### config.mk
export PLATFORM = asap7
export DESIGN_NAME = aes_block_loader
export DESIGN_NICKNAME = d
export VERILOG_FILES = /design/src/rtl/aes_block_loader.sv
export SDC_FILE = /design/constraint.sdc
export NUM_CORES = 1
export LEC_CHECK = 0
export BUFFER_PORTS_ARGS = -buffer_cell BUFx2_ASAP7_75t_R
export CELL_PAD_IN_SITES_DETAIL_PLACEMENT = 1
export CELL_PAD_IN_SITES_GLOBAL_PLACEMENT = 2
export CORE_MARGIN = 1
export CORE_UTILIZATION = 31
export CORNER = TC
export CTS_BUF_LIST = BUFx8_ASAP7_75t_R
export CTS_CLUSTER_SIZE = 40
export DETAILED_ROUTE_END_ITERATION = 6
export MAX_ROUTING_LAYER = M5
export PLACE_DENSITY_LB_ADDON = 0.08
export SYNTH_ARGS = -nofsm -noshare
export SYNTH_HDL_FRONTEND = slang
export SYNTH_SLANG_ARGS = --single-unit
export TNS_END_PERCENT = 1
### constraint.sdc
# times in ps, capacitances in fF
create_clock -name Clk_i -period 1921 [get_ports Clk_i]
set_clock_uncertainty 15 [all_clocks]
set_input_delay 384.2 -clock Clk_i [delete_from_list [all_inputs] [get_ports Clk_i]]
set_output_delay 384.2 -clock Clk_i [all_outputs]
set_load 1 [all_outputs]
### src/rtl/aes_block_loader.sv
// rtl/aes_block_loader.sv - byte-serial AES block assembler routing blocks to the encrypt/decrypt core
// Optional partial-block idle timeout enabled by defining LOADER_TIMEOUT_EN.
module aes_block_loader #(
    parameter int NBYTES  = 16,
    parameter int TIMEOUT = 1024
) (
    input  logic                  Clk_i,
    input  logic                  Rst_i,
    input  logic                  Sel_i,
    input  logic [7:0]            Din_i,
    input  logic                  Din_Vld_i,
    output logic                  Din_Rdy_o,
    input  logic                  Enc_Busy_i,
    input  logic                  Dec_Busy_i,
    output logic [NBYTES*8-1:0]   PT_o,
    output logic [NBYTES*8-1:0]   CT_o,
    output logic                  Enc_Start_o,
    output logic                  Dec_Start_o,
    output logic [4:0]            Cnt_o,
    output logic                  Err_o
);

    localparam int         W    = NBYTES * 8;
    localparam logic [4:0] LAST = 5'(NBYTES - 1);

    typedef enum logic {LOAD, ISSUE} state_t;

    state_t         state_q;
    logic [W-1:0]   shift_q;
    logic [W-1:0]   shift_d;
    logic [W-1:0]   pt_q;
    logic [W-1:0]   ct_q;
    logic [4:0]     cnt_q;
    logic           sel_q;
    logic           rdy_q;
    logic           enc_start_q;
    logic           dec_start_q;
    logic           xfer;

`ifdef LOADER_TIMEOUT_EN
    localparam int IW = $clog2(TIMEOUT + 1);
    logic [IW-1:0]  idle_q;
    logic           err_q;
    assign Err_o = err_q;
`else
    logic unused_timeout;
    assign unused_timeout = (TIMEOUT == 0);
    assign Err_o = 1'b0;
`endif

    // rdy_q is high exactly while in LOAD, so a transfer can only happen there
    assign xfer    = Din_Vld_i && rdy_q;
    assign shift_d = {shift_q[W-9:0], Din_i};

    always_ff @(posedge Clk_i or posedge Rst_i) begin
        if (Rst_i) begin
            state_q     <= LOAD;
            shift_q     <= '0;
            pt_q        <= '0;
            ct_q        <= '0;
            cnt_q       <= '0;
            sel_q       <= 1'b0;
            rdy_q       <= 1'b1;
            enc_start_q <= 1'b0;
            dec_start_q <= 1'b0;
`ifdef LOADER_TIMEOUT_EN
            idle_q      <= '0;
            err_q       <= 1'b0;
`endif
        end else begin
            enc_start_q <= 1'b0;
            dec_start_q <= 1'b0;
`ifdef LOADER_TIMEOUT_EN
            err_q       <= 1'b0;
`endif
            case (state_q)
                LOAD: begin
                    if (xfer) begin
                        shift_q <= shift_d;
                        cnt_q   <= cnt_q + 5'd1;
                        if (cnt_q == 5'd0) sel_q <= Sel_i;
                        if (cnt_q == LAST) begin
                            state_q <= ISSUE;
                            rdy_q   <= 1'b0;
                        end
`ifdef LOADER_TIMEOUT_EN
                        idle_q <= '0;
                    end else if (cnt_q != 5'd0) begin
                        if (idle_q == IW'(TIMEOUT - 1)) begin
                            idle_q  <= '0;
                            cnt_q   <= '0;
                            shift_q <= '0;
                            err_q   <= 1'b1;
                        end else begin
                            idle_q <= idle_q + IW'(1);
                        end
`endif
                    end
                end
                ISSUE: begin
                    // only the latched target's busy matters; the other core is ignored
                    if (!sel_q && !Enc_Busy_i) begin
                        pt_q        <= shift_q;
                        enc_start_q <= 1'b1;
                        state_q     <= LOAD;
                        cnt_q       <= '0;
                        rdy_q       <= 1'b1;
                    end else if (sel_q && !Dec_Busy_i) begin
                        ct_q        <= shift_q;
                        dec_start_q <= 1'b1;
                        state_q     <= LOAD;
                        cnt_q       <= '0;
                        rdy_q       <= 1'b1;
                    end
                end
                default: state_q <= LOAD;
            endcase
        end
    end

    assign Din_Rdy_o   = rdy_q;
    assign PT_o        = pt_q;
    assign CT_o        = ct_q;
    assign Enc_Start_o = enc_start_q;
    assign Dec_Start_o = dec_start_q;
    assign Cnt_o       = cnt_q;

endmodule

== Word level (Yosys, flattened, before mapping) ==
Cells that the tools add are included.

* Input port bits: 14
* Logic and storage cells: 48
* ROM bits: 0
* Bits in latches: 0
* RAM bits: 0
* Bits in registers: 394
* Memories: 0

* Reductions and logical operators: 13
* Bitwise operators: 2
* $lt $le $gt $ge: 0
* $add $sub $neg: 1
* $mul: 0
* Shift operators: 0
* Divide/modulo/power cells: 0
* Multiplexer cells: 19
* Eq/ne operators: 4

{| class="wikitable"
|+ Operators with widths
! cell !! number
|-
| $mux 5 || 3
|-
| $mux 1 || 13
|-
| $pmux 5 s2 || 1
|-
| $reduce_and 3->1 || 3
|-
| $reduce_and 2->1 || 3
|-
| $add 5x1->5 const B || 1
|-
| $eq 5x4->1 const B || 1
|-
| $logic_not 5->1 || 1
|-
| $ne 2x2->1 const B || 2
|-
| $pmux 1 s2 || 2
|-
| $logic_and 1x1->1 || 3
|-
| $logic_not 1->1 || 3
|-
| $ne 3x1->1 const B || 1
|-
| $not 1->1 || 2
|}

== Depth between registers and ports, before layout ==
Gate-level depths: netlist (run 1).

* Depth in word-level cells: 5
* Mapped depth: 8

== Worst setup path before layout (run 1) ==
Ideal clock, no wire load.

* Path kind: input port to flip-flop
* Start: input Din_Vld_i
* End: register shift_q[100]
* Data required time: 1880.4 ps
* Cell stages on the path: 5
* Path buffers: 2
* Path slack: 1375.5 ps
* Data arrival time: 505.0 ps
* Library setup time: 25.6 ps
* Cells stage by stage: INVx1 > OR3x1 > BUFx3 > BUFx3 > AOI21x1

* Word-level cells in the longest chain between the ends: 2

{| class="wikitable"
|+ Ends and longest elaborated chain
! item !! line !! source
|-
| start: declaration || 11 || <nowiki>input logic Din_Vld_i,</nowiki>
|-
| $logic_and 1x1->1 || 52 || <nowiki>assign xfer = Din_Vld_i && rdy_q;</nowiki>
|-
| $reduce_and 2->1 (no source line) || n/a ||
|-
| end signal: assignment || 79 || <nowiki>shift_q <= shift_d;</nowiki>
|-
| end: declaration || 29 || <nowiki>logic [W-1:0] shift_q;</nowiki>
|}

Every way passes these cells.
A chain may end at the register's enable or synchronous reset.

== Worst setup path after layout (run 1) ==
* Start: input Enc_Busy_i
* End: register pt_q[69] (netlist: PT_o[69])

* Word-level cells in the longest chain between the ends: 3

{| class="wikitable"
|+ Ends and longest elaborated chain
! item !! line !! source
|-
| start: declaration || 13 || <nowiki>input logic Enc_Busy_i,</nowiki>
|-
| $logic_not 1->1 || 102 || <nowiki>if (!sel_q && !Enc_Busy_i) begin</nowiki>
|-
| $logic_and 1x1->1 || 102 ||
|-
| $reduce_and 2->1 (no source line) || n/a ||
|-
| end signal: assignment || 103 || <nowiki>pt_q <= shift_q;</nowiki>
|-
| end: declaration || 31 || <nowiki>logic [W-1:0] pt_q;</nowiki>
|}

Every way passes these cells.

==> results of run 1 <==
==> per-stage QoR <==
step | std cells | util
after floorplan | 1949 | -
after global placement | 2412 | 0.3598
after detailed placement | 2412 | 0.3598
after CTS | 2503 | 0.3759
after global routing | 2505 | 0.3770
final | 2505 | 0.3770
==> worst max-delay path, stage by stage <==
cell    delay, ps
BUFx2          17
INVx1           8
AND3x1         58
BUFx3          83
BUFx3         114
OA21x2         49
==> cell families (layout without fill, tap and decap cells) <==
logic type	after synthesis	count (layout)	synth area share
buffers and inverters	360	655	0.08814
other	2	395	0.0003511
AND/OR/NAND/NOR	404	404	0.1421
XOR/XNOR	1	1	0.0006438
AO/OA/AOI/OAI	395	395	0.1693
flip-flops	394	394	0.5995
==> where the power goes <==
part / internal (mW) / switching (mW) / total [mW]
Clock: 0.119 / 0.0886 / 0.208
Sequential: 0.381 / 0.0825 / 0.463
Combinational: 0.168 / 0.158 / 0.326
Total: 0.668 / 0.329 / 0.998
==> state kept, by name, indices dropped and copies added, names as in the netlist <==
register	cells
CT_o	128
Cnt_o	5
Dec_Start_o	1
Din_Rdy_o	1
Enc_Start_o	1
PT_o	128
sel_q	1
shift_q	128
state_q	1
==> area by class of cell <==
type,instances,area share
clock buffer,67,0.03914
clock inverter,24,0.003602
inverter,271,0.03987
multi-input combinational,800,0.2595
sequential,394,0.4986
tap,261,0.02541
tie,395,0.05768
timing repair buffer,293,0.07618
==> worst paths after layout <==
path                            depth (start not counted)                  endpoint  slack (ps)                     start
worst max-delay path                                    6      PT_o[69]$_DFFE_PP0P_        1215                Enc_Busy_i
worst min-delay path                                    1  shift_q[122]$_DFFE_PP0P_          50  shift_q[122]$_DFFE_PP0P_
worst max register to register                          5      PT_o[69]$_DFFE_PP0P_        1422         state_q$_DFF_PP0_
worst min register to register                          1  shift_q[122]$_DFFE_PP0P_          50  shift_q[122]$_DFFE_PP0P_
max in group asynchronous                               5      PT_o[35]$_DFFE_PP0P_        1263                     Rst_i
min in group asynchronous                               2     CT_o[101]$_DFFE_PP0P_         300                     Rst_i
==> routing by layer <==
metal	GRT usage	vias to the layer above	wire, um	part of all wire
M6	-	0	0	0
M5	0.02230	0	251	0.043
M2	0.1848	9177	2520	0.43
M1	-	5665	-	-
M3	0.1456	566	2707	0.47
M7	-	-	0	0
M4	0.02225	240	340	0.058
==> placed cells by master (no fill, tap or decap) <==
| cell | synthesis | layout |
|---|---|---|
| AOI21x1 | 120 | 120 |
| AO221x1 | 1 | 1 |
| INVx1 | 269 | 290 |
| AND2x2 | 124 | 124 |
| NOR2x1 | 1 | 1 |
| AO22x2 | 1 | 1 |
| AND4x1 | 2 | 2 |
| BUFx3 | 38 | 7 |
| OR3x1 | 3 | 3 |
| OR2x2 | 1 | 1 |
| AND3x1 | 6 | 6 |
| INVx3 | 1 | 1 |
| TIELOx1 | 1 | 1 |
| AO21x1 | 4 | 4 |
| AO32x1 | 1 | 1 |
| INVx2 | 1 | 3 |
| BUFx10 | 0 | 2 |
| XNOR2x2 | 1 | 1 |
| BUFx24 | 0 | 2 |
| OR4x1 | 2 | 2 |
| INVx4 | 0 | 1 |
| BUFx6f | 35 | 5 |
| TIEHIx1 | 1 | 394 |
| NAND2x1 | 265 | 265 |
| OA21x2 | 266 | 266 |
| OA211x2 | 1 | 1 |
| BUFx2 | 12 | 277 |
| BUFx8 | 0 | 67 |
| DFFASRHQNx1 | 394 | 394 |
| OAI22x1 | 1 | 1 |
==> impl_metrics.prom, run 1 <==
# TYPE chip_impl_metric gauge
chip_impl_info{name="outcome",value="complete, no violations"} 1
chip_impl_metric{name="drt-pass1-iter-count",unit=""} 4
chip_impl_metric{name="die_height",unit="um"} 30.35
chip_impl_metric{name="final_hold_viol_count",unit=""} 0
chip_impl_info{name="synth_area_leader_cell",value="DFFASRHQNx1"} 1
chip_impl_info{name="cts_tree",value="built"} 1
chip_impl_metric{name="fin_nets",unit=""} 2219
chip_impl_metric{name="drv.max_cap_violation_count",unit=""} 0
chip_impl_metric{name="synth-warning-count",unit=""} 1
chip_impl_metric{name="maximum_net_fanout_on_the_critical_path",unit=""} 66
chip_impl_metric{name="post_synthesis_async_set_or_reset_flop_share",unit=""} 1.000
chip_impl_metric{name="worstSkewPairLatency",unit="ps"} 88
chip_impl_metric{name="leakage",unit="nW"} 206.5
chip_impl_metric{name="hold_ws",unit="ps"} 50.50
chip_impl_metric{name="number_of_violations_reported_at_the_end_of_detailed_routing_iteration_0",unit=""} 329
chip_impl_info{name="rsz_0062_raised_after_global_routing",value="no"} 1
chip_impl_metric{name="antenna-diode-count",unit=""} 0
chip_impl_info{name="critPathCaptureType",value="register"} 1
chip_impl_metric{name="floorplan.core_area",unit="sq um"} 794.6
chip_impl_metric{name="grt_start_max_net_pins",unit=""} 134
chip_impl_metric{name="fp-row-count",unit=""} 104
chip_impl_metric{name="routed_wire_length_per_instance",unit="um"} 2.323
chip_impl_metric{name="synth_area_per_cell",unit="sq um"} 0.1601
chip_impl_metric{name="globalRoute.totalOverflow",unit=""} 0
chip_impl_metric{name="ctsHtreeMaxLevel",unit=""} 2
chip_impl_metric{name="grt_pass1_wl",unit="um"} 8889
chip_impl_metric{name="postRouteAntennaNets",unit=""} 0
chip_impl_metric{name="port_buffers",unit=""} 277
chip_impl_metric{name="yosys.cell_types.count",unit=""} 28
chip_impl_metric{name="min_period_over_period",unit=""} 0.3673
chip_impl_metric{name="synthesis.area",unit="sq um"} 249.1
chip_impl_metric{name="dpl.hpwl",unit="um"} 3837
chip_impl_info{name="synthTopCellsByArea",value="DFFASRHQNx1 60%, OA21x2 11%, NAND2x1 9.3%"} 1
chip_impl_metric{name="cellPowerDensity",unit="nW/um^2"} 3331
chip_impl_metric{name="io_pins",unit=""} 279
chip_impl_metric{name="post_drt_via_cell_ratio",unit=""} 6.247
chip_impl_metric{name="post_route_cells_drive_above_1_share",unit=""} 0.3382
chip_impl_metric{name="grt_use_total",unit=""} 0.09914
chip_impl_metric{name="cts_buffers",unit=""} 50
chip_impl_metric{name="fmax",unit="MHz"} 1417
chip_impl_metric{name="area.sequential",unit="sq um"} 149.4
chip_impl_metric{name="weighted_congestion_at_the_end_of_routability_driven_global_placement",unit=""} 0.5658
chip_impl_metric{name="portion_of_the_post_synthesis_area_used_by_sequential_elements",unit=""} 0.5995
chip_impl_info{name="synth_ff_type",value="DFFASRHQNx1"} 1
chip_impl_metric{name="ys_ff_latch",unit=""} 394
chip_impl_metric{name="timing_worst_slew_pin_value",unit="ps"} 268.7
chip_impl_metric{name="clockBufferDepth",unit=""} 3
chip_impl_metric{name="detailed_place.area",unit="sq um"} 285.9
chip_impl_metric{name="post-cts-setup-buffers",unit=""} 0
chip_impl_info{name="most_frequent_cell_after_synthesis",value="DFFASRHQNx1"} 1
chip_impl_info{name="clockRootBuffer",value="BUFx8"} 1
chip_impl_metric{name="multi_input_area",unit="sq um"} 77.73
chip_impl_metric{name="p_total",unit="mW"} 0.9978
chip_impl_metric{name="finalCriticalPeriod",unit="ps"} 705.6
chip_impl_info{name="synth_common_cells",value="394 x DFFASRHQNx1, 269 x INVx1, 266 x OA21x2"} 1
chip_impl_metric{name="worst_slack",unit="ps"} 1215
chip_impl_metric{name="die_width",unit="um"} 30.35
chip_impl_metric{name="timing.final.max_slew_violations",unit=""} 0
chip_impl_metric{name="worst_ep_required",unit="ps"} 1972
chip_impl_metric{name="number_of_global_route_vias_before_repair",unit=""} 14956
chip_impl_metric{name="area_delta_synth_final",unit="%"} 20.23
chip_impl_info{name="critical_setup_path_kind",value="in2reg"} 1
chip_impl_metric{name="timing.setup.tns",unit="ps"} 0
chip_impl_metric{name="cts.repair.resized",unit=""} 0
chip_impl_metric{name="floorplan.initialDensity",unit=""} 0.3135
chip_impl_metric{name="tritoncts_num_sinks",unit=""} 394
chip_impl_metric{name="route.final.wire_length",unit="um"} 5819
chip_impl_metric{name="timing.max_slew.rel_slack",unit=""} 0.1604
chip_impl_metric{name="irDropWorstVdd",unit="mV"} 0.8264
chip_impl_metric{name="post-route-drc-count",unit=""} 0
chip_impl_metric{name="pre_cts_ws",unit="ps"} 1112
chip_impl_metric{name="route.vias.total",unit=""} 15648
chip_impl_metric{name="fillers",unit=""} 4735
chip_impl_metric{name="netlist_instances",unit=""} 1556
chip_impl_metric{name="clkTransAtPathRegs",unit="ps"} 14
chip_impl_metric{name="final_cell_area",unit="sq um"} 299.5
chip_impl_info{name="cp-start-kind",value="input port"} 1
chip_impl_metric{name="critPathArrivalTime",unit="ps"} 757
chip_impl_metric{name="yosysTopAreaCellShare",unit=""} 0.5995
chip_impl_metric{name="fp.dieArea",unit="sq um"} 921.0
chip_impl_info{name="hold_class",value="reg2reg"} 1
chip_impl_metric{name="ctsHoldBuffers",unit=""} 0
chip_impl_metric{name="setup_viol_count_final",unit=""} 0
Power figures use the tool's default switching activity.
==> inputs of run 2 (changes only) <==
- clock period: 1921 -> 650 ps (I/O delays scaled with it)
==> run 2 against run 1 <==
Sequential share of layout area about the same; cell count fell by 0.20%; worst setup slack got worse by 950 ps; worst hold slack worse by 13 ps; critical path type is now reg2reg.
==> impl_metrics.prom, run 2 (synthesis results as in run 1) <==
# TYPE chip_impl_metric gauge
chip_impl_info{name="outcome",value="complete, no violations"} 1
chip_impl_metric{name="drv.max_cap_violation_count",unit=""} 0
chip_impl_metric{name="clockBufferDepth",unit=""} 3
chip_impl_metric{name="grt_use_total",unit=""} 0.09926
chip_impl_metric{name="grt_pass1_wl",unit="um"} 8873
chip_impl_metric{name="ctsHoldBuffers",unit=""} 0
chip_impl_metric{name="number_of_global_route_vias_before_repair",unit=""} 14748
chip_impl_info{name="timing.rr.start",value="state_q$_DFF_PP0_"} 1
chip_impl_metric{name="timing.final.max_slew_violations",unit=""} 0
chip_impl_metric{name="grt_start_max_net_pins",unit=""} 126
chip_impl_metric{name="die_height",unit="um"} 30.35
chip_impl_metric{name="setup_viol_count_final",unit=""} 0
chip_impl_info{name="critical_setup_path_kind",value="reg2reg"} 1
chip_impl_info{name="critPathCaptureType",value="register"} 1
chip_impl_metric{name="fp-row-count",unit=""} 104
chip_impl_metric{name="timing.max_slew.rel_slack",unit=""} 0.2018
chip_impl_metric{name="clkTransAtPathRegs",unit="ps"} 15
chip_impl_metric{name="hold_ws",unit="ps"} 37.38
chip_impl_metric{name="post_route_cells_drive_above_1_share",unit=""} 0.3385
chip_impl_metric{name="post_drt_via_cell_ratio",unit=""} 6.149
chip_impl_metric{name="fmax",unit="MHz"} 2569
chip_impl_metric{name="route.vias.total",unit=""} 15373
chip_impl_metric{name="floorplan.initialDensity",unit=""} 0.3135
chip_impl_metric{name="io_pins",unit=""} 279
chip_impl_metric{name="worst-r2r-cell-count",unit=""} 4
chip_impl_metric{name="min_period_over_period",unit=""} 0.5989
chip_impl_metric{name="pre_cts_ws",unit="ps"} 232.3
chip_impl_metric{name="weighted_congestion_at_the_end_of_routability_driven_global_placement",unit=""} 0.5638
chip_impl_metric{name="final_hold_viol_count",unit=""} 0
chip_impl_metric{name="antenna-diode-count",unit=""} 0
chip_impl_metric{name="port_buffers",unit=""} 277
chip_impl_metric{name="fillers",unit=""} 4703
chip_impl_metric{name="cts.repair.resized",unit=""} 0
chip_impl_metric{name="maximum_net_fanout_on_the_critical_path",unit=""} 92
chip_impl_info{name="cp-start-kind",value="register"} 1
chip_impl_metric{name="worst_ep_required",unit="ps"} 702
chip_impl_metric{name="timing_worst_slew_pin_value",unit="ps"} 255.4
chip_impl_metric{name="dpl.hpwl",unit="um"} 3883
chip_impl_metric{name="timing.setup.tns",unit="ps"} 0
chip_impl_metric{name="area_delta_synth_final",unit="%"} 20.25
chip_impl_metric{name="globalRoute.totalOverflow",unit=""} 0
chip_impl_info{name="crit_startpoint",value="state_q$_DFF_PP0_"} 1
chip_impl_metric{name="cellPowerDensity",unit="nW/um^2"} 9774
chip_impl_metric{name="post-cts-setup-buffers",unit=""} 0
chip_impl_metric{name="fp.dieArea",unit="sq um"} 921.0
chip_impl_metric{name="worstSkewPairLatency",unit="ps"} 88
chip_impl_metric{name="postRouteAntennaNets",unit=""} 0
chip_impl_metric{name="finalCriticalPeriod",unit="ps"} 389.3
chip_impl_metric{name="routed_wire_length_per_instance",unit="um"} 2.329
chip_impl_metric{name="route.final.wire_length",unit="um"} 5822
chip_impl_metric{name="fin_nets",unit=""} 2222
chip_impl_metric{name="irDropWorstVdd",unit="mV"} 2.869
chip_impl_metric{name="die_width",unit="um"} 30.35
chip_impl_metric{name="worst_slack",unit="ps"} 260.7
chip_impl_info{name="clockRootBuffer",value="BUFx8"} 1
chip_impl_metric{name="drt-pass1-iter-count",unit=""} 4
chip_impl_metric{name="critPathArrivalTime",unit="ps"} 441
chip_impl_info{name="rsz_0062_raised_after_global_routing",value="no"} 1
chip_impl_metric{name="tritoncts_num_sinks",unit=""} 394
chip_impl_info{name="reg2reg_to",value="CT_o[39]$_DFFE_PP0P_"} 1
chip_impl_metric{name="number_of_violations_reported_at_the_end_of_detailed_routing_iteration_0",unit=""} 266
chip_impl_metric{name="post-route-drc-count",unit=""} 0
chip_impl_metric{name="cts_buffers",unit=""} 50
chip_impl_info{name="cts_tree",value="built"} 1
chip_impl_metric{name="ctsHtreeMaxLevel",unit=""} 2
chip_impl_info{name="mostFrequentLayoutCells",value="394 x DFFASRHQNx1, 394 x TIEHIx1, 286 x INVx1"} 1
chip_impl_info{name="hold_class",value="in2async"} 1
chip_impl_metric{name="floorplan.core_area",unit="sq um"} 794.6
chip_impl_metric{name="leakage",unit="nW"} 208.2
chip_impl_metric{name="reg2reg_slack",unit="ps"} 261
-- run 2: cell types whose count changed in the layout (fill, tap and decap cells not counted), sizes merged --
cell  before  now
INV      295  290
-- run 2: area by class of cell --
| class | count | area (sq um) | share of cell area |
|---|---|---|---|
| Clock inverter | 19 | 0.8748 | 0.002920 |
| Timing Repair Buffer | 296 | 23.49 | 0.07841 |
| Sequential cell | 394 | 149.4 | 0.4986 |
| Clock buffer | 64 | 11.20 | 0.03738 |
| Inverter | 271 | 12.04 | 0.04020 |
| Multi-Input combinational cell | 800 | 77.73 | 0.2595 |
| Tap cell | 261 | 7.611 | 0.02541 |
| Tie cell | 395 | 17.28 | 0.05767 |
-- run 2: report_power, final --
| group | total (mW) | internal (mW) | switching, mW |
|---|---|---|---|
| Clock | 0.593 | 0.336 | 0.257 |
| Combinational | 0.965 | 0.497 | 0.468 |
| Sequential | 1.37 | 1.13 | 0.244 |
-- run 2: worst max path at each step --
stage / slack (ps) / end
2_1_floorplan: 3 / Din_Rdy_o$_DFFE_PP1P_
5_1_grt: 256 / PT_o[58]$_DFFE_PP0P_
6_report: 261 / CT_o[39]$_DFFE_PP0P_
3_3_place_gp: 236 / PT_o[52]$_DFFE_PP0P_
4_1_cts: 267 / PT_o[51]$_DFFE_PP0P_
3_5_place_dp: 232 / PT_o[52]$_DFFE_PP0P_
-- run 2: stage by stage --
| step | utilization | instances | instance area [sq um] | power (mW) |
|---|---|---|---|---|
| after floorplan | - | 1949 | 266.3 | 2.017 |
| after global placement | 0.3607 | 2415 | 286.6 | 2.369 |
| after detailed placement | 0.3607 | 2415 | 286.6 | 2.377 |
| after CTS | 0.3759 | 2498 | 298.7 | 2.976 |
| after global routing | 0.3770 | 2500 | 299.6 | 3.065 |
| final | 0.3770 | 2500 | 299.6 | 2.928 |
-- run 2: metal layers --
| layer | global-route usage | wire [um] |
|---|---|---|
| M7 | - | 0 |
| M6 | - | 0 |
| M5 | 0.02023 | 224 |
| M4 | 0.02412 | 363 |
| M3 | 0.1477 | 2727 |
| M2 | 0.1829 | 2507 |
-- run 2: critical path, stage by stage (launching register included) --
cell and delay (ps):
DFFASRHQNx1 89, INVx2 30, AND3x1 69, BUFx24 48
OA21x2 49
==> inputs of run 3 (changes only) <==
- clock period: 650 -> 330 ps (I/O delays scaled with it)
==> run 3 against run 2 <==
Power increased by 98%; largest power group unchanged; critical path depth is 2 lower; critical endpoint is now Cnt_o[0]; core utilization up 0.59 points; die area did not move; non-clock buffer count up 51; first-iteration DRC count is 11% higher; cell count up 2.1%; highest routed layer unchanged.
==> impl_metrics.prom, run 3 (synthesis results as in run 1) <==
# TYPE chip_impl_metric gauge
chip_impl_info{name="outcome",value="complete, no violations"} 1
chip_impl_metric{name="detailed_place.area",unit="sq um"} 291.1
chip_impl_metric{name="drt-pass1-iter-count",unit=""} 4
chip_impl_info{name="hold_class",value="in2reg"} 1
chip_impl_metric{name="timing.final.max_slew_violations",unit=""} 0
chip_impl_metric{name="port_buffers",unit=""} 277
chip_impl_info{name="rsz_0062_raised_after_global_routing",value="no"} 1
chip_impl_metric{name="fmax",unit="MHz"} 3330
chip_impl_metric{name="grt_start_max_net_pins",unit=""} 80
chip_impl_metric{name="fin_nets",unit=""} 2273
chip_impl_metric{name="route.final.wire_length",unit="um"} 5960
chip_impl_info{name="min_from",value="Sel_i"} 1
chip_impl_metric{name="io_pins",unit=""} 279
chip_impl_metric{name="number_of_global_route_vias_before_repair",unit=""} 15259
chip_impl_metric{name="tritoncts_num_sinks",unit=""} 394
chip_impl_metric{name="cts.repair.resized",unit=""} 0
chip_impl_metric{name="final_cell_area",unit="sq um"} 304.3
chip_impl_info{name="timing.rr.start",value="Din_Rdy_o$_DFFE_PP1P_"} 1
chip_impl_metric{name="post_route_cells_drive_above_1_share",unit=""} 0.3527
chip_impl_metric{name="drv.max_cap_violation_count",unit=""} 0
chip_impl_metric{name="cts_buffers",unit=""} 50
chip_impl_info{name="mostFrequentLayoutCells",value="394 x DFFASRHQNx1, 394 x TIEHIx1, 296 x BUFx2"} 1
chip_impl_metric{name="timing_worst_slew_pin_value",unit="ps"} 171.3
chip_impl_metric{name="weighted_congestion_at_the_end_of_routability_driven_global_placement",unit=""} 0.5776
chip_impl_metric{name="routed_wire_length_per_instance",unit="um"} 2.335
chip_impl_metric{name="cellPowerDensity",unit="nW/um^2"} 19010
chip_impl_metric{name="fp-row-count",unit=""} 104
chip_impl_metric{name="number_of_violations_reported_at_the_end_of_detailed_routing_iteration_0",unit=""} 295
chip_impl_info{name="whs_endpoint",value="sel_q$_DFFE_PP0P_"} 1
chip_impl_metric{name="globalRoute.totalOverflow",unit=""} 0
chip_impl_metric{name="reg2reg_slack",unit="ps"} 38
chip_impl_metric{name="hold-path-cell-count",unit=""} 3
chip_impl_metric{name="area_delta_synth_final",unit="%"} 22.14
chip_impl_metric{name="die_width",unit="um"} 30.35
chip_impl_metric{name="min_period_over_period",unit=""} 0.9101
chip_impl_metric{name="irDropWorstVdd",unit="mV"} 3.377
chip_impl_metric{name="maximum_net_fanout_on_the_critical_path",unit=""} 6
chip_impl_info{name="critPathCaptureType",value="primary output"} 1
chip_impl_metric{name="post_drt_via_cell_ratio",unit=""} 6.188
chip_impl_metric{name="fillers",unit=""} 4710
chip_impl_metric{name="clkTransAtPathRegs",unit="ps"} 14
chip_impl_metric{name="postRouteAntennaNets",unit=""} 0
chip_impl_metric{name="leakage",unit="nW"} 215.8
chip_impl_metric{name="fp.dieArea",unit="sq um"} 921.0
chip_impl_info{name="critical_setup_path_kind",value="reg2out"} 1
chip_impl_metric{name="grt_use_total",unit=""} 0.1013
chip_impl_metric{name="dr_wl_m3",unit="um"} 2805
chip_impl_metric{name="ctsHtreeMaxLevel",unit=""} 2
chip_impl_info{name="clockRootBuffer",value="BUFx8"} 1
chip_impl_metric{name="worstSkewPairLatency",unit="ps"} 89
chip_impl_info{name="cts_tree",value="built"} 1
chip_impl_metric{name="die_height",unit="um"} 30.35
chip_impl_metric{name="finalCriticalPeriod",unit="ps"} 300.3
chip_impl_metric{name="dpl.hpwl",unit="um"} 4130
chip_impl_metric{name="post-route-drc-count",unit=""} 0
chip_impl_metric{name="wl_m4",unit="um"} 366
chip_impl_info{name="cp-start-kind",value="register"} 1
chip_impl_metric{name="floorplan.initialDensity",unit=""} 0.3135
chip_impl_metric{name="worst_ep_required",unit="ps"} 249
chip_impl_metric{name="antenna-diode-count",unit=""} 0
chip_impl_metric{name="setup_viol_count_final",unit=""} 0
chip_impl_metric{name="floorplan.core_area",unit="sq um"} 794.6
chip_impl_metric{name="post-cts-setup-buffers",unit=""} 0
chip_impl_metric{name="route.vias.total",unit=""} 15792
chip_impl_metric{name="layout.core_utilization",unit=""} 0.3830
chip_impl_metric{name="clockBufferDepth",unit=""} 3
chip_impl_metric{name="detail_route.wirelength.m2",unit="um"} 2552
chip_impl_metric{name="worst-r2r-cell-count",unit=""} 3
chip_impl_metric{name="timing.max_slew.rel_slack",unit=""} 0.4646
chip_impl_metric{name="grt_pass1_wl",unit="um"} 9023
chip_impl_metric{name="critPathArrivalTime",unit="ps"} 219
chip_impl_info{name="reg2reg_to",value="shift_q[112]$_DFFE_PP0P_"} 1
chip_impl_metric{name="final_hold_viol_count",unit=""} 0
chip_impl_metric{name="timing.setup.tns",unit="ps"} 0
run 3: cell count changes in the layout (fill, tap and decap cells not counted), sizes merged:
cell	change
INV	+3
BUF	+49
run 3: layout make-up:
| type | instances | area (sq um) | share of cell area |
|---|---|---|---|
| repair buffers | 347 | 28.43 | 0.09344 |
| inverters | 271 | 12.04 | 0.03958 |
| tie cells | 395 | 17.28 | 0.05678 |
| well taps | 261 | 7.611 | 0.02501 |
| multi-input cells | 800 | 77.73 | 0.2554 |
| clock inverters | 22 | 0.9914 | 0.003258 |
| flip-flops and latches | 394 | 149.4 | 0.4908 |
| clock buffers | 62 | 10.85 | 0.03565 |
run 3: where the power goes:
group          switching (mW)  internal, mW  total, mW  leakage [nW]
clock network           0.512         0.644       1.16          15.4
registers               0.485          2.22       2.70          68.4
logic                   0.925          1.00       1.93           132
total                    1.92          3.86       5.78           216
run 3: worst max-delay path by stage:
stage                                    start                     to  slack, ps  cells past startpoint
after detailed placement            Dec_Busy_i  CT_o[102]$_DFFE_PP0P_         40                      6
after global routing      Cnt_o[0]$_DFFE_PP0P_               Cnt_o[0]         14                      2
after CTS                 Cnt_o[0]$_DFFE_PP0P_               Cnt_o[0]         22                      2
after global placement              Dec_Busy_i  CT_o[104]$_DFFE_PP0P_         43                      6
final                     Cnt_o[0]$_DFFE_PP0P_               Cnt_o[0]         30                      2
after floorplan                          Rst_i  Din_Rdy_o$_DFFE_PP1P_         13                      1
run 3: timing repair:
item                       4_1_cts  5_1_grt
hold buffers                    19        0
setup endpoints to repair        0        0
hold endpoints to repair        72        0
run 3: worst max-delay path: stages, from the launching register on:
cell and delay, ps:
DFFASRHQNx1 76, INVx1 28, BUFx2 28
run 3: per-stage QoR:
step | hold WS, ps | setup WS [ps] | cells | power [mW]
finish | 9.602 | 29.67 | 2552 | 5.784
global route | 1.398 | 13.98 | 2552 | 6.053
CTS | 2.598 | 21.94 | 2552 | 5.876
detailed placement | 52.26 | 39.82 | 2449 | 4.706
global placement | 52.24 | 42.51 | 2449 | 4.694
floorplan | 48.57 | 12.93 | 1949 | 3.968
run 3: per-layer routing:
metal	share of wire	track usage	vias up
M1	-	-	5766
M2	0.43	0.1848	9256
M3	0.47	0.1515	550
M4	0.061	0.02424	220
M5	0.040	0.02183	0
M6	0	-	0
M7	0	-	-
